This design was run with modified .lib files in place of the original ASAP7 PDK's. Gate delays, capacitances and power were changed (see the excerpt below), so these are not the results of the original ASAP7. The PDK's .lef, .gds and wire RC files are unchanged.

==> src/rtl/cjb_pkg.sv <==
// Shared constants and helpers for the cjb pipeline register chain.
// Holds default geometry and the occupancy counter width function.
package cjb_pkg;

    localparam int CJB_DEF_WIDTH  = 8;
    localparam int CJB_DEF_STAGES = 3;

    // Bits needed to count 0..stages valid words.
    function automatic int cjb_occ_width(input int stages);
        return $clog2(stages + 1);
    endfunction

endpackage

==> src/rtl/cjb_pipe_stage.sv <==
// One valid/data register stage with ready flowing back upstream.
// A stage accepts when empty or when its word leaves this cycle.
module cjb_pipe_stage
    import cjb_pkg::*;
#(
    parameter int               WIDTH     = CJB_DEF_WIDTH,
    parameter logic [WIDTH-1:0] RESET_VAL = '0
) (
    input  logic             clock,
    input  logic             reset_n,
    input  logic             flush,
    input  logic             up_valid,
    input  logic [WIDTH-1:0] up_data,
    output logic             up_ready,
    input  logic             dn_ready,
    output logic             valid,
    output logic [WIDTH-1:0] data
);

    logic             r_valid;
    logic [WIDTH-1:0] r_data;
    logic             w_ready;
    logic             w_load;

    assign w_ready  = !r_valid || dn_ready;
    assign w_load   = up_valid && w_ready && !flush;
    assign up_ready = w_ready;
    assign valid    = r_valid;
    assign data     = r_data;

    // Valid bit: flush empties, otherwise refill (or drain) when ready.
    always_ff @(posedge clock or negedge reset_n) begin
        if (!reset_n) begin
            r_valid <= 1'b0;
        end else if (flush) begin
            r_valid <= 1'b0;
        end else if (w_ready) begin
            r_valid <= up_valid;
        end
    end

    // Data loads only on a real transfer; it is never cleared.
    always_ff @(posedge clock or negedge reset_n) begin
        if (!reset_n) begin
            r_data <= RESET_VAL;
        end else if (w_load) begin
            r_data <= up_data;
        end
    end

endmodule

==> src/rtl/cjb_pipe_reg_chain.sv <==
// Valid/ready pipeline register chain of STAGES cjb_pipe_stage slices.
// Optional occupancy count port enabled by CJB_PIPE_OCCUPANCY_EN.
module cjb_pipe_reg_chain
    import cjb_pkg::*;
#(
    parameter int               WIDTH     = CJB_DEF_WIDTH,
    parameter int               STAGES    = CJB_DEF_STAGES,
    parameter logic [WIDTH-1:0] RESET_VAL = '0
) (
    input  logic             clock,
    input  logic             reset_n,
    input  logic             flush,
    input  logic             in_valid,
    input  logic [WIDTH-1:0] in_data,
    output logic             in_ready,
    output logic             out_valid,
    output logic [WIDTH-1:0] out_data,
`ifdef CJB_PIPE_OCCUPANCY_EN
    output logic [cjb_occ_width(STAGES)-1:0] occupancy,
`endif
    input  logic             out_ready
);

    logic [STAGES-1:0] w_valid;
    logic [STAGES-1:0] w_ready;
    logic [STAGES-1:0] w_up_valid;
    logic [STAGES-1:0] w_dn_ready;
    logic [WIDTH-1:0]  w_data    [STAGES];
    logic [WIDTH-1:0]  w_up_data [STAGES];

    genvar k;
    generate
        for (k = 0; k < STAGES; k++) begin : g_stage
            if (k == 0) begin : g_head
                assign w_up_valid[k] = in_valid;
                assign w_up_data[k]  = in_data;
            end else begin : g_mid
                assign w_up_valid[k] = w_valid[k-1];
                assign w_up_data[k]  = w_data[k-1];
            end

            if (k == STAGES - 1) begin : g_tail
                assign w_dn_ready[k] = out_ready;
            end else begin : g_link
                assign w_dn_ready[k] = w_ready[k+1];
            end

            cjb_pipe_stage #(
                .WIDTH     (WIDTH),
                .RESET_VAL (RESET_VAL)
            ) u_stage (
                .clock    (clock),
                .reset_n  (reset_n),
                .flush    (flush),
                .up_valid (w_up_valid[k]),
                .up_data  (w_up_data[k]),
                .up_ready (w_ready[k]),
                .dn_ready (w_dn_ready[k]),
                .valid    (w_valid[k]),
                .data     (w_data[k])
            );
        end
    endgenerate

    assign in_ready  = w_ready[0] && !flush;
    assign out_valid = w_valid[STAGES-1];
    assign out_data  = w_data[STAGES-1];

`ifdef CJB_PIPE_OCCUPANCY_EN
    localparam int OCC_W = cjb_occ_width(STAGES);

    logic [OCC_W-1:0] w_occ;

    // Popcount of the stage valid bits.
    always_comb begin
        w_occ = '0;
        for (int i = 0; i < STAGES; i++) begin
            w_occ = w_occ + OCC_W'(w_valid[i]);
        end
    end

    assign occupancy = w_occ;
`endif

endmodule

==> config.mk <==
export PLATFORM = asap7
export DESIGN_NAME = cjb_pipe_reg_chain
export DESIGN_NICKNAME = d
export VERILOG_FILES = /design/src/rtl/cjb_pkg.sv /design/src/rtl/cjb_pipe_stage.sv /design/src/rtl/cjb_pipe_reg_chain.sv
export SDC_FILE = /design/constraint.sdc
export NUM_CORES = 1
export LEC_CHECK = 0
export BUFFER_PORTS_ARGS = -buffer_cell BUFx2_ASAP7_75t_R
export CORE_MARGIN = 1
export CORE_UTILIZATION = 50
export CORNER = WC
export CTS_CLUSTER_SIZE = 12
export DETAILED_ROUTE_END_ITERATION = 16
export GPL_ROUTABILITY_DRIVEN = 0
export GPL_TIMING_DRIVEN = 1
export PLACE_DENSITY = 0.76
export SLEW_MARGIN = 20
export SYNTH_ARGS = -nofsm -noshare
export SYNTH_HDL_FRONTEND = slang
export SYNTH_SLANG_ARGS = --single-unit
export WC_NLDM_LIB_FILES = /design/modified/asap7sc7p5t_AO_RVT_SS_nldm_211120.lib /design/modified/asap7sc7p5t_INVBUF_RVT_SS_nldm_220122.lib /design/modified/asap7sc7p5t_OA_RVT_SS_nldm_211120.lib /design/modified/asap7sc7p5t_SIMPLE_RVT_SS_nldm_211120.lib /design/modified/asap7sc7p5t_SEQ_RVT_SS_nldm_220123.lib
==> constraint.sdc <==
# times in ps, capacitances in fF
create_clock -name clock -period 330 [get_ports clock]
set_input_delay 33 -clock clock [delete_from_list [all_inputs] [get_ports clock]]
set_output_delay 33 -clock clock [all_outputs]
set_load 2 [all_outputs]
==> asap7_excerpts/config.mk <==
# Excerpt of asap7/config.mk
# The design's config.mk overrides what is set with ?=.
export DONT_USE_CELLS          = *x1p*_ASAP7* *xp*_ASAP7*
export DONT_USE_CELLS          += SDF* ICG*
export PLACE_DENSITY ?= 0.60
export MIN_ROUTING_LAYER       ?= M2
export MIN_CLK_ROUTING_LAYER   ?= M4
export MAX_ROUTING_LAYER       ?= M7
==> asap7_excerpts/tech.lef <==
# Excerpt of asap7/lef/asap7_tech_1x_201209.lef
LAYER M1
  TYPE ROUTING ;
  DIRECTION VERTICAL ;
  PITCH 0.036 ;
  WIDTH 0.018 ;
END M1
LAYER M2
  TYPE ROUTING ;
  DIRECTION HORIZONTAL ;
  WIDTH 0.018 ;
  PITCH 0.045 0.036 ;
END M2
LAYER M3
  TYPE ROUTING ;
  DIRECTION VERTICAL ;
  PITCH 0.036 ;
  WIDTH 0.018 ;
END M3
LAYER M4
  TYPE ROUTING ;
  DIRECTION HORIZONTAL ;
  PITCH 0.048 ;
  WIDTH 0.024 ;
END M4
LAYER M5
  TYPE ROUTING ;
  DIRECTION VERTICAL ;
  PITCH 0.048 ;
  WIDTH 0.024 ;
END M5
LAYER M6
  TYPE ROUTING ;
  DIRECTION HORIZONTAL ;
  PITCH 0.064 ;
  WIDTH 0.032 ;
END M6
LAYER M7
  TYPE ROUTING ;
  DIRECTION VERTICAL ;
  PITCH 0.064 ;
  WIDTH 0.032 ;
  TYPE ROUTING ;
  DIRECTION VERTICAL ;
END M7
# Excerpt of asap7/lef/asap7sc7p5t_28_R_1x_220121a.lef
SITE asap7sc7p5t
  CLASS CORE ;
  SIZE 0.054 BY 0.270 ;
END asap7sc7p5t
==> asap7_excerpts/setRC.tcl <==
# Excerpt of asap7/setRC.tcl
# kohm/um and fF/um, for estimates until the routed wires are extracted.
set_layer_rc -layer M2 -resistance 4.62311E-02 -capacitance 1.84542E-01
set_layer_rc -layer M3 -resistance 3.63251E-02 -capacitance 1.53955E-01
set_layer_rc -layer M4 -resistance 2.03083E-02 -capacitance 1.89434E-01
set_layer_rc -layer M5 -resistance 1.93005E-02 -capacitance 1.71593E-01
set_layer_rc -layer M6 -resistance 1.18619E-02 -capacitance 1.76146E-01
set_layer_rc -layer M7 -resistance 1.25311E-02 -capacitance 1.47030E-01
set_wire_rc -signal -resistance 3.23151E-02 -capacitance 1.73323E-01
set_wire_rc -clock -resistance 5.13971E-02 -capacitance 1.44549E-01
==> asap7_excerpts/modified/cells.lib <==
/* Modified .lib (not the original ASAP7 values) */
/* Excerpt of the modified library that the flow read. Cells: for some kinds of gate, the type with
   the most instances after synthesis of the first run. Some cells of the worst setup path after
   synthesis of the first run are included. Delay tables are given for some arcs of that path, cut
   to the rows and columns near its slews and loads. Further tables are examples, with their first
   few index points only. All files have the units and conditions of the first. Everything else is
   left out. */
/* /design/modified/asap7sc7p5t_AO_RVT_SS_nldm_211120.lib (modified) */
library (asap7sc7p5t_AO_RVT_SS_nldm_211120) {
  delay_model : table_lookup;
  capacitive_load_unit (1,ff);
  leakage_power_unit : "1pW";
  time_unit : "1ps";
  voltage_unit : "1V";
  nom_voltage : 0.63;
  lu_table_template (delay_template_7x7_x1) {
    variable_1 : input_net_transition;
    variable_2 : total_output_net_capacitance;
  }
  power_lut_template (power_template_7x7_x1) {
    variable_1 : input_transition_time;
    variable_2 : total_output_net_capacitance;
  }
  cell (AO21x2_ASAP7_75t_R) {
    area : 0.10206;
    pin (Y) {
      direction : output;
      function : "(A1 * A2) + (B)";
      timing () {
        related_pin : "A2";
        timing_sense : positive_unate;
        timing_type : combinational;
        cell_rise (delay_template_7x7_x1) {
          index_1 ("80, 160");
          index_2 ("1.44, 2.88, 5.76");
          values ( \
            "43.0971, 48.1622, 56.9366", \
            "54.7006, 59.7569, 68.835" \
          );
        }
      }
    }
    pin (A1) {
      direction : input;
      capacitance : 0.530402;
    }
    pin (A2) {
      direction : input;
      capacitance : 0.545577;
    }
    pin (B) {
      direction : input;
      capacitance : 0.546197;
    }
  }
  cell (AOI21x1_ASAP7_75t_R) {
    area : 0.11664;
    leakage_power () {
      value : 2351.4;
    }
    pin (Y) {
      direction : output;
      function : "(!A1 * !B) + (!A2 * !B)";
      internal_power () {
        related_pin : "B";
        when : "(!A1 * !A2)";
        rise_power (power_template_7x7_x1) {
          index_1 ("5, 10, 20");
          index_2 ("0.36, 0.72, 1.44");
          values ( \
            "0.176574, 0.178736, 0.180839", \
            "0.173531, 0.174677, 0.177654", \
            "0.170019, 0.171148, 0.172462" \
          );
        }
      }
    }
    pin (A1) {
      direction : input;
      capacitance : 1.06033;
    }
    pin (A2) {
      direction : input;
      capacitance : 0.911913;
    }
    pin (B) {
      direction : input;
      capacitance : 1.09834;
    }
  }
}
/* /design/modified/asap7sc7p5t_INVBUF_RVT_SS_nldm_220122.lib (modified) */
library (asap7sc7p5t_INVBUF_RVT_SS_nldm_211120) {
  lu_table_template (delay_template_7x7_x1) {
    variable_1 : input_net_transition;
    variable_2 : total_output_net_capacitance;
  }
  cell (BUFx6f_ASAP7_75t_R) {
    area : 0.1458;
    leakage_power () {
      value : 4695.9;
    }
    pin (Y) {
      direction : output;
      function : "A";
      timing () {
        related_pin : "A";
        timing_sense : positive_unate;
        timing_type : combinational;
        cell_rise (delay_template_7x7_x1) {
          index_1 ("5, 10, 20");
          index_2 ("2.88, 5.76");
          values ( \
            "24.8455, 29.4288", \
            "27.1468, 31.8081", \
            "31.5693, 36.1143" \
          );
        }
      }
    }
    pin (A) {
      direction : input;
      capacitance : 0.951354;
    }
  }
  cell (INVx1_ASAP7_75t_R) {
    area : 0.04374;
    leakage_power () {
      value : 671.8;
    }
    pin (Y) {
      direction : output;
      function : "!A";
      timing () {
        related_pin : "A";
        timing_sense : negative_unate;
        timing_type : combinational;
        cell_rise (delay_template_7x7_x1) {
          index_1 ("5, 10, 20");
          index_2 ("0.72, 1.44, 2.88");
          values ( \
            "12.3207, 18.1329, 29.6096", \
            "14.5148, 20.3671, 31.857", \
            "18.8604, 24.8357, 36.3513" \
          );
        }
      }
    }
    pin (A) {
      direction : input;
      capacitance : 0.601917;
    }
  }
}
/* /design/modified/asap7sc7p5t_SIMPLE_RVT_SS_nldm_211120.lib (modified) */
library (asap7sc7p5t_SIMPLE_RVT_SS_nldm_211120) {
  lu_table_template (delay_template_7x7_x1) {
    variable_1 : input_net_transition;
    variable_2 : total_output_net_capacitance;
  }
  power_lut_template (power_template_7x7_x1) {
    variable_1 : input_transition_time;
    variable_2 : total_output_net_capacitance;
  }
  cell (AND3x1_ASAP7_75t_R) {
    area : 0.08748;
    leakage_power () {
      value : 1613.35;
    }
    pin (Y) {
      direction : output;
      function : "(A * B * C)";
      timing () {
        related_pin : "A";
        timing_sense : positive_unate;
        timing_type : combinational;
        cell_rise (delay_template_7x7_x1) {
          index_1 ("5, 10");
          index_2 ("0.72, 1.44");
          values ( \
            "30.4212, 35.9553", \
            "31.5695, 37.071" \
          );
        }
      }
      internal_power () {
        related_pin : "C";
        rise_power (power_template_7x7_x1) {
          index_1 ("5, 10, 20");
          index_2 ("0.72, 1.44");
          values ( \
            "0.0630014, 0.0653425", \
            "0.0614979, 0.063787", \
            "0.0594035, 0.0615477" \
          );
        }
      }
    }
    pin (A) {
      direction : input;
      capacitance : 0.471854;
    }
    pin (B) {
      direction : input;
      capacitance : 0.439574;
    }
    pin (C) {
      direction : input;
      capacitance : 0.438895;
    }
  }
  cell (NAND2x2_ASAP7_75t_R) {
    area : 0.1458;
    leakage_power () {
      value : 2162.18;
    }
    pin (Y) {
      direction : output;
      function : "(!A) + (!B)";
    }
    pin (A) {
      direction : input;
      capacitance : 1.98825;
    }
    pin (B) {
      direction : input;
      capacitance : 2.12115;
    }
  }
  cell (NAND3x1_ASAP7_75t_R) {
    area : 0.16038;
    pin (Y) {
      direction : output;
      function : "(!A) + (!B) + (!C)";
      timing () {
        related_pin : "C";
        timing_sense : negative_unate;
        timing_type : combinational;
        cell_rise (delay_template_7x7_x1) {
          index_1 ("10, 20, 40, 80");
          index_2 ("2.88, 5.76");
          values ( \
            "39.3356, 59.4777", \
            "42.9659, 63.1141", \
            "50.9843, 70.9228", \
            "67.1466, 87.3088" \
          );
        }
      }
    }
    pin (A) {
      direction : input;
      capacitance : 1.33788;
    }
    pin (B) {
      direction : input;
      capacitance : 1.29993;
    }
    pin (C) {
      direction : input;
      capacitance : 1.2424;
    }
  }
  cell (NOR2x1_ASAP7_75t_R) {
    area : 0.08748;
    leakage_power () {
      value : 1352.53;
    }
    pin (Y) {
      direction : output;
      function : "(!A * !B)";
      timing () {
        related_pin : "A";
        timing_sense : negative_unate;
        timing_type : combinational;
        cell_rise (delay_template_7x7_x1) {
          index_1 ("5, 10");
          index_2 ("0.72, 1.44, 2.88");
          values ( \
            "9.34295, 12.4585, 18.6216", \
            "10.4365, 13.5751, 19.7636" \
          );
        }
      }
    }
    pin (A) {
      direction : input;
      capacitance : 1.16585;
    }
    pin (B) {
      direction : input;
      capacitance : 1.18501;
    }
  }
  cell (OR4x1_ASAP7_75t_R) {
    area : 0.10206;
    leakage_power () {
      value : 950.314;
    }
    pin (Y) {
      direction : output;
      function : "(A) + (B) + (C) + (D)";
      timing () {
        related_pin : "A";
        timing_sense : positive_unate;
        timing_type : combinational;
        cell_fall (delay_template_7x7_x1) {
          index_1 ("80, 160, 320");
          index_2 ("0.72, 1.44, 2.88");
          values ( \
            "64.5728, 70.7628, 80.6004", \
            "78.1549, 84.4415, 94.5933", \
            "98.2454, 104.936, 115.483" \
          );
        }
      }
    }
    pin (A) {
      direction : input;
      capacitance : 0.681405;
    }
    pin (B) {
      direction : input;
      capacitance : 0.627152;
    }
    pin (C) {
      direction : input;
      capacitance : 0.622199;
    }
    pin (D) {
      direction : input;
      capacitance : 0.645684;
    }
  }
  cell (TIEHIx1_ASAP7_75t_R) {
    area : 0.04374;
    leakage_power () {
      value : 0.925386;
    }
    pin (H) {
      direction : output;
      function : "1";
    }
  }
}
/* /design/modified/asap7sc7p5t_SEQ_RVT_SS_nldm_220123.lib (modified) */
library (asap7sc7p5t_SEQ_RVT_SS_nldm_220123) {
  lu_table_template (delay_template_7x7) {
    variable_1 : input_net_transition;
    variable_2 : total_output_net_capacitance;
  }
  power_lut_template (passive_power_template_7x1) {
    variable_1 : input_transition_time;
  }
  cell (DFFASRHQNx1_ASAP7_75t_R) {
    area : 0.37908;
    leakage_power () {
      value : 3363.69;
    }
    pin (QN) {
      direction : output;
      function : "IQN";
      timing () {
        related_pin : "CLK";
        timing_sense : non_unate;
        timing_type : rising_edge;
        cell_fall (delay_template_7x7) {
          index_1 ("5, 10");
          index_2 ("2.88, 5.76");
          values ( \
            "130.906, 156.799", \
            "133.245, 159.12" \
          );
        }
      }
    }
    pin (CLK) {
      direction : input;
      capacitance : 0.447001;
      internal_power () {
        when : "(!D * !RESETN * !SETN * !QN)";
        rise_power (passive_power_template_7x1) {
          index_1 ("5, 10");
          values ( \
            "0.191041, 0.189626" \
          );
        }
      }
    }
    pin (D) {
      direction : input;
      capacitance : 0.543645;
    }
    pin (RESETN) {
      direction : input;
      capacitance : 0.725146;
    }
    pin (SETN) {
      direction : input;
      capacitance : 1.0572;
    }
    ff (IQN,IQNN) {
      clear : "!SETN";
      clocked_on : "CLK";
      next_state : "!D";
      preset : "!RESETN";
    }
  }
}
# results with the modified .lib
== The excerpt's cells in the synthesized netlist of the first run ==
Instances and area
  DFFASRHQNx1: count 27, total area 10.235 µm²
  AOI21x1: count 19, total area 2.216 µm²
  INVx1: count 18, total area 0.787 µm²
  AND3x1: count 16, total area 1.400 µm²
  AO21x2: count 8, total area 0.816 µm²
  NAND2x2: count 2, total area 0.292 µm²
  NOR2x1: count 2, total area 0.175 µm²
  NAND3x1: count 1, total area 0.160 µm²
  BUFx6f: count 1, total area 0.146 µm²
  OR4x1: count 1, total area 0.102 µm²
  TIEHIx1: count 1, total area 0.044 µm²
  other types (8): count 15, total area 1.414 µm²
  total: count 111, total area 17.788 µm²

== Worst setup path after synthesis of the first run, arc by arc ==
No wires, ideal clock.
Start of the path
  path type: reg2reg
  launch clock arrival: 0.0 ps
Arcs
  DFFASRHQNx1: arc CLK -> QN, edges rise -> fall, input transition 0.0 ps, load capacitance 3.58 fF, arc delay 134.9 ps, arrival at the output 134.9 ps
  OR4x1: arc A -> Y, edges fall -> fall, input transition 84.0 ps, load capacitance 2.13 fF, arc delay 76.2 ps, arrival at the output 211.0 ps
  NAND3x1: arc C -> Y, edges fall -> rise, input transition 36.6 ps, load capacitance 4.36 fF, arc delay 59.9 ps, arrival at the output 271.0 ps
  AO21x2: arc A2 -> Y, edges rise -> rise, input transition 88.5 ps, load capacitance 0.54 fF, arc delay 41.2 ps, arrival at the output 312.1 ps
End of the path
  arrival time: 312.1 ps
  data required time: 287.1 ps
  setup slack: -25.1 ps

# results with the modified .lib
==> results.md, run 1 <==
- Detailed Route Iter0 Violations: 31
- TritonCTS clock tree: done
- Synthesized area divided by synthesized cell count: roughly 0.16 um2
- Crit Path Category: register to output pin
- Crit path cell chain: OR4x1, AND2x2, BUFx6f
- Antenna fix cells: 0
- Class of the tightest hold or removal check: input pin to async pin
- Worst slack at placement: -22.8 ps
- CP Buf/Inv Count: 1
- Critical Path Start Type: register
- First-pass GRT wire length: 563 um
- Count of pins over their slew limit: 0
- Number of H-tree levels: 1
- Die ar.: about 63 um2
- Final ANT Viol Nets: 0
- Status: finished with violations
- Biggest area contributors in the synthesized netlist: DFFASRHQNx1 58%, AOI21x1 12%, AND3x1 7.9%
- Cell area after synthesis: 17.8 um2
- Unique masters post-synth: 19
- Worst relative slew slack: 0.322
- Footprint of the multi-input gates: just under 7 um2
- Cts bufs inserted: 3
- Overall via count from detail_route: 1236
- Core Footprint: 33.4 um2
- Number of synthesized register bits: 27
- Final setup skew: 10.8 ps
- Total number of clock tree sinks: 27
- Violated checks: negative setup slack
- Port Buf Inserts: 22
- Part of the cycle the worst path needs: 1.23
- Setup repair after global routing missed its margin: yes
- Total power: 0.173 mW
- Cell count after synthesis: between 100 and 150
- Number of endpoints with negative hold slack in the final report: 0
- First-pass iteration count of the detailed router: 3
- Wire length after detailed routing: 321 um
- I/O pin count: 23
- Max FO, Critical Path: 2
- Post-layout instance area: roughly 26 um2
- Clock Pin Slew Worst Setup and Hold Paths: 86 ps
- Worst-skew pair later-pin latency: 94 ps
- Setup slack after layout: -76.2 ps
- Fraction of final layout cells sized beyond drive strength 1: 0.421
- Cell count after placement: just over 200
- Std cell rows: 21
- Number of nets in the finished design: between 200 and 250
- Peak clock frequency supported by timing: 2.46 GHz
- Total congestion overflow: 0
- Min Clock Period, post-route: 406 ps
- Total power density per cell area: 6710 nW/um2
- Slowest stage cell, crit path: DFFASRHQNx1
- Vias per cell: 5.07
- Largest net degree at the start of global routing: 28
- Count of placed standard cells in the final layout, fillers left out: around 240
- Number of warnings printed during yosys synthesis: 1
- IR Drop Worst-Case VDD: between 0.005 and 0.006 V
- Number of design rule violations left after detail routing: 0
- Y dimension of the die: 7.96 um
- Register area share after synthesis: 0.575
- Post-Place Cell Area: 21.8 um2
- Maximum root-to-sink buffer count: 2
- Area share of the leading cell type in the synthesized netlist: 0.575
- Kind of end point of the critical path: output pin
- Root Buffer: BUFx2
- Minimum hold slack: about 4.4 ps
- Leakage dissipation: 237 nW
- Finish-stage setup viols: 32
- Signed area change from the synthesized netlist to the final layout: 44.9%
- Max-capacitance violation count: 0
- Routed length per instance: 1.32 um
- CP required: 297 ps
- Kind of cell with the highest combined delay on the critical path: flip-flops
- Worst endpoint data arrival time: 373 ps
- Slew at the pin closest to its max-slew limit: 217 ps
- Seq. cell area: 10.2 um2
- Total of fill cells in the finished design: about 170
- Initial core utilization: 0.533
- X dimension of the die: 7.96 um
- Dominant cell type by area after synthesis: DFFASRHQNx1
- GRT Total Usage: 0.0712
- Crit path largest cell delay: between 100 and 150 ps
- Number of global-route vias before repair: 1328
- Detailed Place HPWL: 221 um
==> cell usage in the layout (no fill, tap or decap) <==
master       count
AOI21x1         19
OR2x6            2
NAND3x2          1
OR4x1            1
NAND2x2          2
BUFx3           25
DFFASRHQNx1     27
AND2x2           1
TIEHIx1         27
AO21x2           8
INVx1           17
OR3x2            2
BUFx6f           4
INVx2            3
NOR2x1           2
BUFx2           37
AND4x1           8
AND3x1          16
==> layer usage <==
metal	vias up	share of wire	routed length, um	GRT usage
M3	49	0.57	183	0.161
M5	0	0.028	9	0.0290
M6	0	0	0	0
M4	8	0.090	29	0.0239
M7	-	0	0	0
M1	528	-	-	-
M2	651	0.31	99	0.133
==> state kept, by name, indices dropped and copies added, names as in the netlist <==
name and count:
g_stage.u_stage.data 24, g_stage.u_stage.valid 3
==> tightest hold or removal path, cell delays in order <==
cell,delay [ps]
BUFx2,23
BUFx2,28
BUFx2,101
==> cell usage after synthesis, drive strengths merged <==
cell type and n:
OR2 1, AND2 1, OR3 1, INV 19, NOR2 2, DFFASRHQN 27, AND3 16, NAND3 1
AO21 8, OR4 1, TIEHI 1, BUF 4, AOI21 19, NAND2 2, AND4 8
==> repair_timing <==
item,4_1_cts,5_1_grt
gates cloned,1,1
endpoints found under the setup margin,31,36
pin swaps,7,4
setup buffers,12,4
gates resized for setup,16,3
hold endpoints to repair,38,0
hold buffers,22,0
==> through the flow <==
stage / setup TNS, ps / utilization
3_3_place_gp: -138 / 0.652
4_1_cts: -506 / 0.752
6_report: -819 / 0.772
5_1_grt: -1054 / 0.772
3_5_place_dp: -256 / 0.652
2_1_floorplan: -138 / -
==> area by class of cell <==
class	instances	share of cell area
clock inverter	1	0.00226
multi-input combinational	62	0.262
tie	27	0.0458
sequential	27	0.397
inverter	19	0.0334
timing repair buffer	63	0.204
tap	42	0.0475
clock buffer	3	0.00848
==> path summary, 6_finish.rpt <==
| path | startpoint | to | slack (ps) | cells past startpoint |
|---|---|---|---|---|
| worst max-delay path | g_stage[0].u_stage.valid$_DFFE_PN0P_ | in_ready | -76 | 3 |
| worst min-delay path | reset_n | g_stage[2].u_stage.data[6]$_DFFE_PN0P_ | 4 | 3 |
| worst max register to register | g_stage[2].u_stage.valid$_DFFE_PN0P_ | g_stage[1].u_stage.data[3]$_DFFE_PN0P_ | -48 | 5 |
| worst min register to register | g_stage[1].u_stage.data[5]$_DFFE_PN0P_ | g_stage[1].u_stage.data[5]$_DFFE_PN0P_ | 93 | 1 |
| max in group asynchronous | reset_n | g_stage[1].u_stage.data[3]$_DFFE_PN0P_ | 260 | 3 |
| min in group clock | out_ready | g_stage[2].u_stage.valid$_DFFE_PN0P_ | 8 | 4 |
==> report_power, final <==
part	total (mW)	internal, mW	leakage [nW]	switching [mW]
registers	0.0840	0.0754	57.0	0.00845
logic	0.0577	0.0329	177	0.0246
clock network	0.0312	0.00868	3.02	0.0225
total	0.173	0.117	237	0.0556
==> cell families (layout without fill, tap and decap cells) <==
kind of cell           after synthesis  in the layout  synth area share
AO/OA/AOI/OAI                       27             27             0.170
buffers and inverters               23             86            0.0713
other                                1             27           0.00246
flip-flops                          27             27             0.575
AND/OR/NAND/NOR                     33             35             0.180
Note: power is estimated with default switching activity, not from simulation.
==> run 2: changes to the inputs <==
- CORE_UTILIZATION: 50 -> 55
- PLACE_DENSITY: 0.76 -> 0.79
- clock period: 330 -> 463 ps (I/O delays scaled with it)
# results with the modified .lib
==> run 2 against run 1 <==
  * Flip-flop and latch count unchanged
  * Global-route usage is 0.43 points lower
  * Sequential share of layout area is 4.4 points higher
  * The run now ends clean
  * Critical path depth did not move
  * Utilization down 0.80 points
  * Worst setup slack better by 99 ps
  * Sequential power decreased by 28%
  * Combinational power fell by 52%
==> results.md, run 2 (synthesis gave the netlist of run 1 again) <==
- Status: completed
- Crit path largest cell delay: 145 ps (about the same)
- Seq. cell area: 10.2 um2 (unchanged)
- Most Crowded Layer GR: M3
- Signed area change from the synthesized netlist to the final layout: 30.3%
- Max FFs per register: 24 (unchanged)
- Fraction of final layout cells sized beyond drive strength 1: 0.339 (-0.0819)
- Number of nets in the finished design: 194 (-10%)
- Overall via count from detail_route: 1186 (-4.0%)
- Leakage dissipation: 191 nW (-20%)
- Initial core utilization: 0.587 (+0.0536)
- Routed length per instance: 1.31 um (-0.49%)
- M4 routing resource usage after global routing: 0.0240 (+0.000121)
- Crit Path Category: register to output pin
- Total number of clock tree sinks: 27 (unchanged)
- GR Util M2: 0.128 (-0.00494)
- Crit path cell chain: OR4x2, AND2x2, BUFx2
- Post-layout instance area: 23.2 um2 (-10%)
- Count of pins over their slew limit: 0 (unchanged)
- I/O pin count: 23 (unchanged)
- Setup slack after layout: 23.1 ps (+99.3 ps)
- Kind of cell with the highest combined delay on the critical path: flip-flops
- Wire length after detailed routing: 288 um (-10%)
- Number of design rule violations left after detail routing: 0 (unchanged)
- X dimension of the die: 7.69 um (-3.5%)
- Worst relative slew slack: 0.348 (+0.0264)
- Maximum root-to-sink buffer count: 2 (unchanged)
- Finished Core Util: 0.764 (-0.00797)
- Count of placed standard cells in the final layout, fillers left out: 220 (-9.8%)
- Post-Place Cell Area: 21.4 um2 (-1.9%)
- Number of endpoints with negative hold slack in the final report: 0 (unchanged)
- Core Footprint: 30.3 um2 (-9.1%)
- Total congestion overflow: 0 (unchanged)
- CP Buf/Inv Count: 1 (unchanged)
- Worst endpoint data arrival time: 394 ps (+20 ps)
- Largest net degree at the start of global routing: 28 (unchanged)
- Min Clock Period, post-route: 440 ps
- Final ANT Viol Nets: 0 (unchanged)
- Clock Pin Slew Worst Setup and Hold Paths: 85 ps (about the same)
- Worst-skew pair later-pin latency: 92 ps (-2 ps)
- Detailed Place HPWL: 215 um (-2.8%)
- Port Buf Inserts: 22 (unchanged)
- Total power density per cell area: 4770 nW/um2 (-29%)
- Worst slack at placement: 55.9 ps (+78.7 ps)
- Total of fill cells in the finished design: 142 (-18%)
- Leading cell types in the layout, fill and taps excluded: 40 x BUFx2, 27 x DFFASRHQNx1, 27 x TIEHIx1
- Detailed Route Iter0 Violations: 3 (-90%)
- Root Buffer: BUFx2
- Final setup skew: 10.9 ps (+0.0342 ps)
- Footprint of the multi-input gates: 6.25 um2 (-7.3%)
- Kind of end point of the critical path: output pin
- Number of H-tree levels: 1 (unchanged)
- Slew at the pin closest to its max-slew limit: 209 ps (-8.44 ps)
- First-pass iteration count of the detailed router: 2 (-1)
- Std cell rows: 20 (-4.8%)
- Vias per cell: 5.39 (+6.4%)
- Total Negative Setup Slacks: 0 ps (+819 ps)
- GRT Total Usage: 0.0670 (-0.00428)
- Finish-stage setup viols: 0 (-100%)
- Peak clock frequency supported by timing: ~2.3 GHz
- CP required: 417 ps (+120 ps)
- First-pass GRT wire length: 513 um (-8.9%)
- Leading cell type in the layout, fill and taps excluded: BUFx2
- Setup repair after global routing missed its margin: no
- Total power: 0.111 mW (-36%)
- M3 track demand over resource in global routing: 0.146 (-0.0148)
- Antenna fix cells: 0 (unchanged)
- Max-capacitance violation count: 0 (unchanged)
- IR Drop Worst-Case VDD: 0.00430 V (-21%)
- Max FO, Critical Path: 5 (+3)
- Cell count after placement: 196 (-3.0%)
- Class of the tightest hold or removal check: input pin to register
- Slowest stage cell, crit path: DFFASRHQNx1
- Cts bufs inserted: 3 (unchanged)
- Minimum hold slack: 10.4 ps (+6.04 ps)
- Part of the cycle the worst path needs: 0.950
- Critical Path Start Type: register
- Reg2reg setup slack: 56 ps (+104 ps)
- TritonCTS clock tree: done
- Die ar.: 59.1 um2 (-6.9%)
- Number of global-route vias before repair: 1199 (-9.7%)
- Y dimension of the die: 7.69 um (-3.5%)
run 2: cell types whose count changed in the layout (fill, tap and decap cells not counted), sizes merged:
cell / delta
OR2: -1
BUF: -20
OR3: -1
run 2: power breakdown:
group          switching [mW]  total [mW]  internal [mW]
Clock                  0.0157      0.0219        0.00619
Combinational          0.0142      0.0279         0.0136
Sequential            0.00699      0.0608         0.0538
run 2: timing repair:
item / 4_1_cts / 5_1_grt
setup endpoints to repair: 1 / 1
setup buffers: 2 / 3
gates resized for setup: 1 / 0
hold buffers: 14 / 1
pin swaps: 0 / 1
endpoints found under the hold margin: 38 / 6
run 2: worst paths after layout:
path                            depth (start not counted)                                    from                                     end
worst max-delay path                                    3    g_stage[2].u_stage.valid$_DFFE_PN0P_                                in_ready
worst min-delay path                                    4                              in_data[7]  g_stage[0].u_stage.data[7]$_DFFE_PN0P_
worst max register to register                          4    g_stage[2].u_stage.valid$_DFFE_PN0P_  g_stage[0].u_stage.data[6]$_DFFE_PN0P_
worst min register to register                          1  g_stage[1].u_stage.data[0]$_DFFE_PN0P_  g_stage[1].u_stage.data[0]$_DFFE_PN0P_
max in group asynchronous                               3                                 reset_n  g_stage[2].u_stage.data[6]$_DFFE_PN0P_
min in group asynchronous                               3                                 reset_n    g_stage[0].u_stage.valid$_DFFE_PN0P_
run 2: cell type report:
type,instances,share of cell area
Tap cell,40,0.0503
Clock inverter,1,0.00252
Clock buffer,3,0.00943
Tie cell,27,0.0509
Multi-Input combinational cell,60,0.270
Timing Repair Buffer,43,0.139
Sequential cell,27,0.442
Inverter,19,0.0365
run 2: worst min-delay path: stages:
cell and delay (ps):
BUFx2 28, BUFx2 32, AND4x1 22, AO21x2 25
run 2: metal layers:
| metal | wire [um] | part of all wire |
|---|---|---|
| M2 | 92 | 0.32 |
| M3 | 158 | 0.55 |
| M4 | 25 | 0.087 |
| M5 | 11 | 0.038 |
| M6 | 0 | 0 |
| M7 | 0 | 0 |
==> run 3: changes to the inputs <==
- ABC_AREA: default -> 1
- CORE_UTILIZATION: 55 -> 56
- PLACE_DENSITY: 0.79 -> 0.8
# results with the modified .lib
==> run 3 against run 2 <==
  * Die area increased by 8.9%
  * Combinational power increased by 53%
  * Non-clock buffer count increased by 14
  * Final area increased by 12%
  * Sequential power increased by 1%
  * Utilization decreased by 3.2 points
  * Via count increased by 6.5%
  * Total power increased by 16%
  * Flip-flop and latch count unchanged
  * Critical path type unchanged
==> results.md, run 3 <==
- Leading cell type in the layout, fill and taps excluded: BUFx2
- Worst reg2reg path depth: 4 (unchanged)
- Kind of end point of the critical path: output pin
- CP required: 417 ps (about the same)
- Cell count after synthesis: 132 (+19%)
- Port Buf Inserts: 22 (unchanged)
- Share of flip-flops with an asynchronous set or reset after synthesis: 1.00 (unchanged)
- First-pass iteration count of the detailed router: 3 (+1)
- X dimension of the die: 8.02 um (+4.4%)
- Leakage dissipation: 202 nW (+5.8%)
- Die ar.: 64.4 um2 (+8.9%)
- Worst Setup SP: g_stage[2].u_stage.valid$_DFFE_PN0P_
- Crit Path Category: register to output pin
- Crit path largest cell delay: 166 ps (+22 ps)
- Cell area after synthesis: 20.3 um2 (+14%)
- Y dimension of the die: 8.02 um (+4.4%)
- GRT Total Usage: 0.0606 (-0.00639)
- Area share of the leading cell type in the synthesized netlist: 0.504 (-0.0715)
- Max-capacitance violation count: 0 (unchanged)
- Vias per cell: 4.93 (-8.5%)
- Peak clock frequency supported by timing: 2.25 GHz (-1.2%)
- Clock Pin Slew Worst Setup and Hold Paths: 80 ps (-5 ps)
- Total number of clock tree sinks: 27 (unchanged)
- Slowest stage cell, crit path: DFFASRHQNx1
- Initial core utilization: 0.570 (-0.0161)
- Total power: 0.128 mW (+16%)
- Dominant cell type by area after synthesis: DFFASRHQNx1
- Unique masters post-synth: 17 (-2)
- Final setup skew: 9.19 ps (-1.67 ps)
- Std cell rows: 22 (+10%)
- Routed length per instance: 1.13 um (-14%)
- Status: completed
- Finish-stage setup viols: 0 (unchanged)
- Synth top cells by count: 34 x NOR2x1, 27 x DFFASRHQNx1, 26 x INVx1, 18 x AOI21x1, 8 x AOI211x1
- Wire length after detailed routing: 288 um (unchanged)
- Worst relative slew slack: 0.465 (+0.117)
- Critical Path Start Type: register
- Signed area change from the synthesized netlist to the final layout: 28.4%
- Number of warnings printed during yosys synthesis: 1 (unchanged)
- Setup repair after global routing missed its margin: no
- Count of pins over their slew limit: 0 (unchanged)
- Final ANT Viol Nets: 0 (unchanged)
- Max FFs per register: 24 (unchanged)
- Crit path cell chain: NOR3x1, AOI21x1, BUFx2
- Register area share after synthesis: 0.504 (-0.0715)
- TritonCTS clock tree: done
- Overall via count from detail_route: 1263 (+6.5%)
- R2R Path End: g_stage[0].u_stage.data[0]$_DFFE_PN0P_
- Maximum root-to-sink buffer count: 2 (unchanged)
- Largest net degree at the start of global routing: 22 (-21%)
- Biggest area contributors in the synthesized netlist: DFFASRHQNx1 50%, NOR2x1 15%, AOI21x1 10%
- Primary flip-flop cell chosen by synthesis mapping: DFFASRHQNx1
- Number of synthesized register bits: 27 (unchanged)
- Number of nets in the finished design: 226 (+16%)
- Cts bufs inserted: 3 (unchanged)
- Finished Core Util: 0.732 (-0.0322)
- Worst-skew pair later-pin latency: 89 ps (-3 ps)
- Total of fill cells in the finished design: 171 (+20%)
- Fraction of final layout cells sized beyond drive strength 1: 0.325 (-0.0134)
- Leading cell types in the layout, fill and taps excluded: 59 x BUFx2, 34 x NOR2x1, 27 x DFFASRHQNx1, 27 x TIEHIx1, 25 x INVx1
- Synthesized area divided by synthesized cell count: 0.154 um2 (-4.0%)
- R2R Path Start: g_stage[2].u_stage.valid$_DFFE_PN0P_
- Root Buffer: BUFx2
- Antenna fix cells: 0 (unchanged)
- I/O pin count: 23 (unchanged)
- Max FO, Critical Path: 11 (+6)
- Total Negative Setup Slacks: 0 ps (unchanged)
- Number of H-tree levels: 1 (unchanged)
- Core Footprint: 35.6 um2 (+17%)
- Most frequently used cell type in the post-synthesis netlist: NOR2x1
- Kind of cell with the highest combined delay on the critical path: flip-flops
- Min Clock Period, post-route: 445 ps (+5.17 ps)
- Total power density per cell area: 4910 nW/um2 (+3.0%)
- Reg2reg setup slack: 82 ps (+26 ps)
- Slew at the pin closest to its max-slew limit: 171 ps (-37.6 ps)
- Worst endpoint data arrival time: 399 ps (+5 ps)
- Detailed Place HPWL: 192 um (-11%)
- Number of endpoints with negative hold slack in the final report: 0 (unchanged)
- Part of the cycle the worst path needs: 0.961 (+0.0112)
- First-pass GRT wire length: 514 um (+0.19%)
- IR Drop Worst-Case VDD: 0.00192 V (-55%)
- Total congestion overflow: 0 (unchanged)
- Number of global-route vias before repair: 1254 (+4.6%)
- Number of design rule violations left after detail routing: 0 (unchanged)
- Detailed Route Iter0 Violations: 21 (+18)
- CP Buf/Inv Count: 1 (unchanged)
- Class of the tightest hold or removal check: input pin to async pin
==> run 3: worst max-delay path by stage <==
stage / endpoint / depth (start not counted)
global placement: g_stage[0].u_stage.data[7]$_DFFE_PN0P_ / 4
CTS: in_ready / 3
finish: in_ready / 3
global route: in_ready / 3
detailed placement: g_stage[0].u_stage.data[2]$_DFFE_PN0P_ / 4
floorplan: g_stage[0].u_stage.data[0]$_DFFE_PN0P_ / 6
==> run 3: cell families (layout without fill, tap and decap cells) <==
logic type,count (synthesis),in the layout,share of synthesized area
buffers and inverters,36,90,0.124
AO/OA/AOI/OAI,29,29,0.187
other,1,27,0.00215
AND/OR/NAND/NOR,39,39,0.183
flip-flops,27,27,0.504
==> run 3: area by class of cell <==
type                    instances  area [um2]  area share
flip-flops and latches         27        10.2       0.393
inverters                      29        1.37      0.0526
tie cells                      27        1.18      0.0453
well taps                      44        1.28      0.0492
clock buffers                   4       0.321      0.0123
repair buffers                 57        4.17       0.160
multi-input cells              68        7.51       0.288
==> run 3: where the power goes <==
| group | internal (mW) | total (mW) | switching (mW) |
|---|---|---|---|
| combinational | 0.0177 | 0.0428 | 0.0250 |
| clock | 0.00899 | 0.0239 | 0.0149 |
| sequential | 0.0557 | 0.0614 | 0.00567 |
==> run 3: tightest hold or removal path: stages <==
cell   delay [ps]
BUFx2          23
BUFx2          28
BUFx2          28
BUFx2          48
==> run 3: through the flow <==
stage | setup WS, ps | instances | area [um2] | hold slack (ps)
2_1_floorplan | 108 | 158 | 21.4 | 10.7
3_3_place_gp | 84.4 | 217 | 23.2 | 81.3
3_5_place_dp | 76.6 | 217 | 23.2 | 81.1
4_1_cts | 10.4 | 255 | 26.0 | 6.46
5_1_grt | 0.508 | 256 | 26.1 | 8.34
6_report | 17.9 | 256 | 26.1 | 8.26
==> run 3: what timing repair did <==
action | 4_1_cts | 5_1_grt
resized for setup | 1 | 0
hold endpoints to repair | 38 | 0
setup endpoints to repair | 1 | 1
setup buffers | 0 | 1
hold buffers | 34 | 0
==> run 3: metal layers <==
layer  vias up  share of wire  global-route usage  wire length [um]
M4           9          0.080              0.0201                23
M3          57           0.52               0.126               151
M6           0              0                   0                 0
M1         531              -                   -                 -
M7           -              0                   0                 0
M2         666           0.36               0.127               105
M5           0          0.028              0.0225                 8
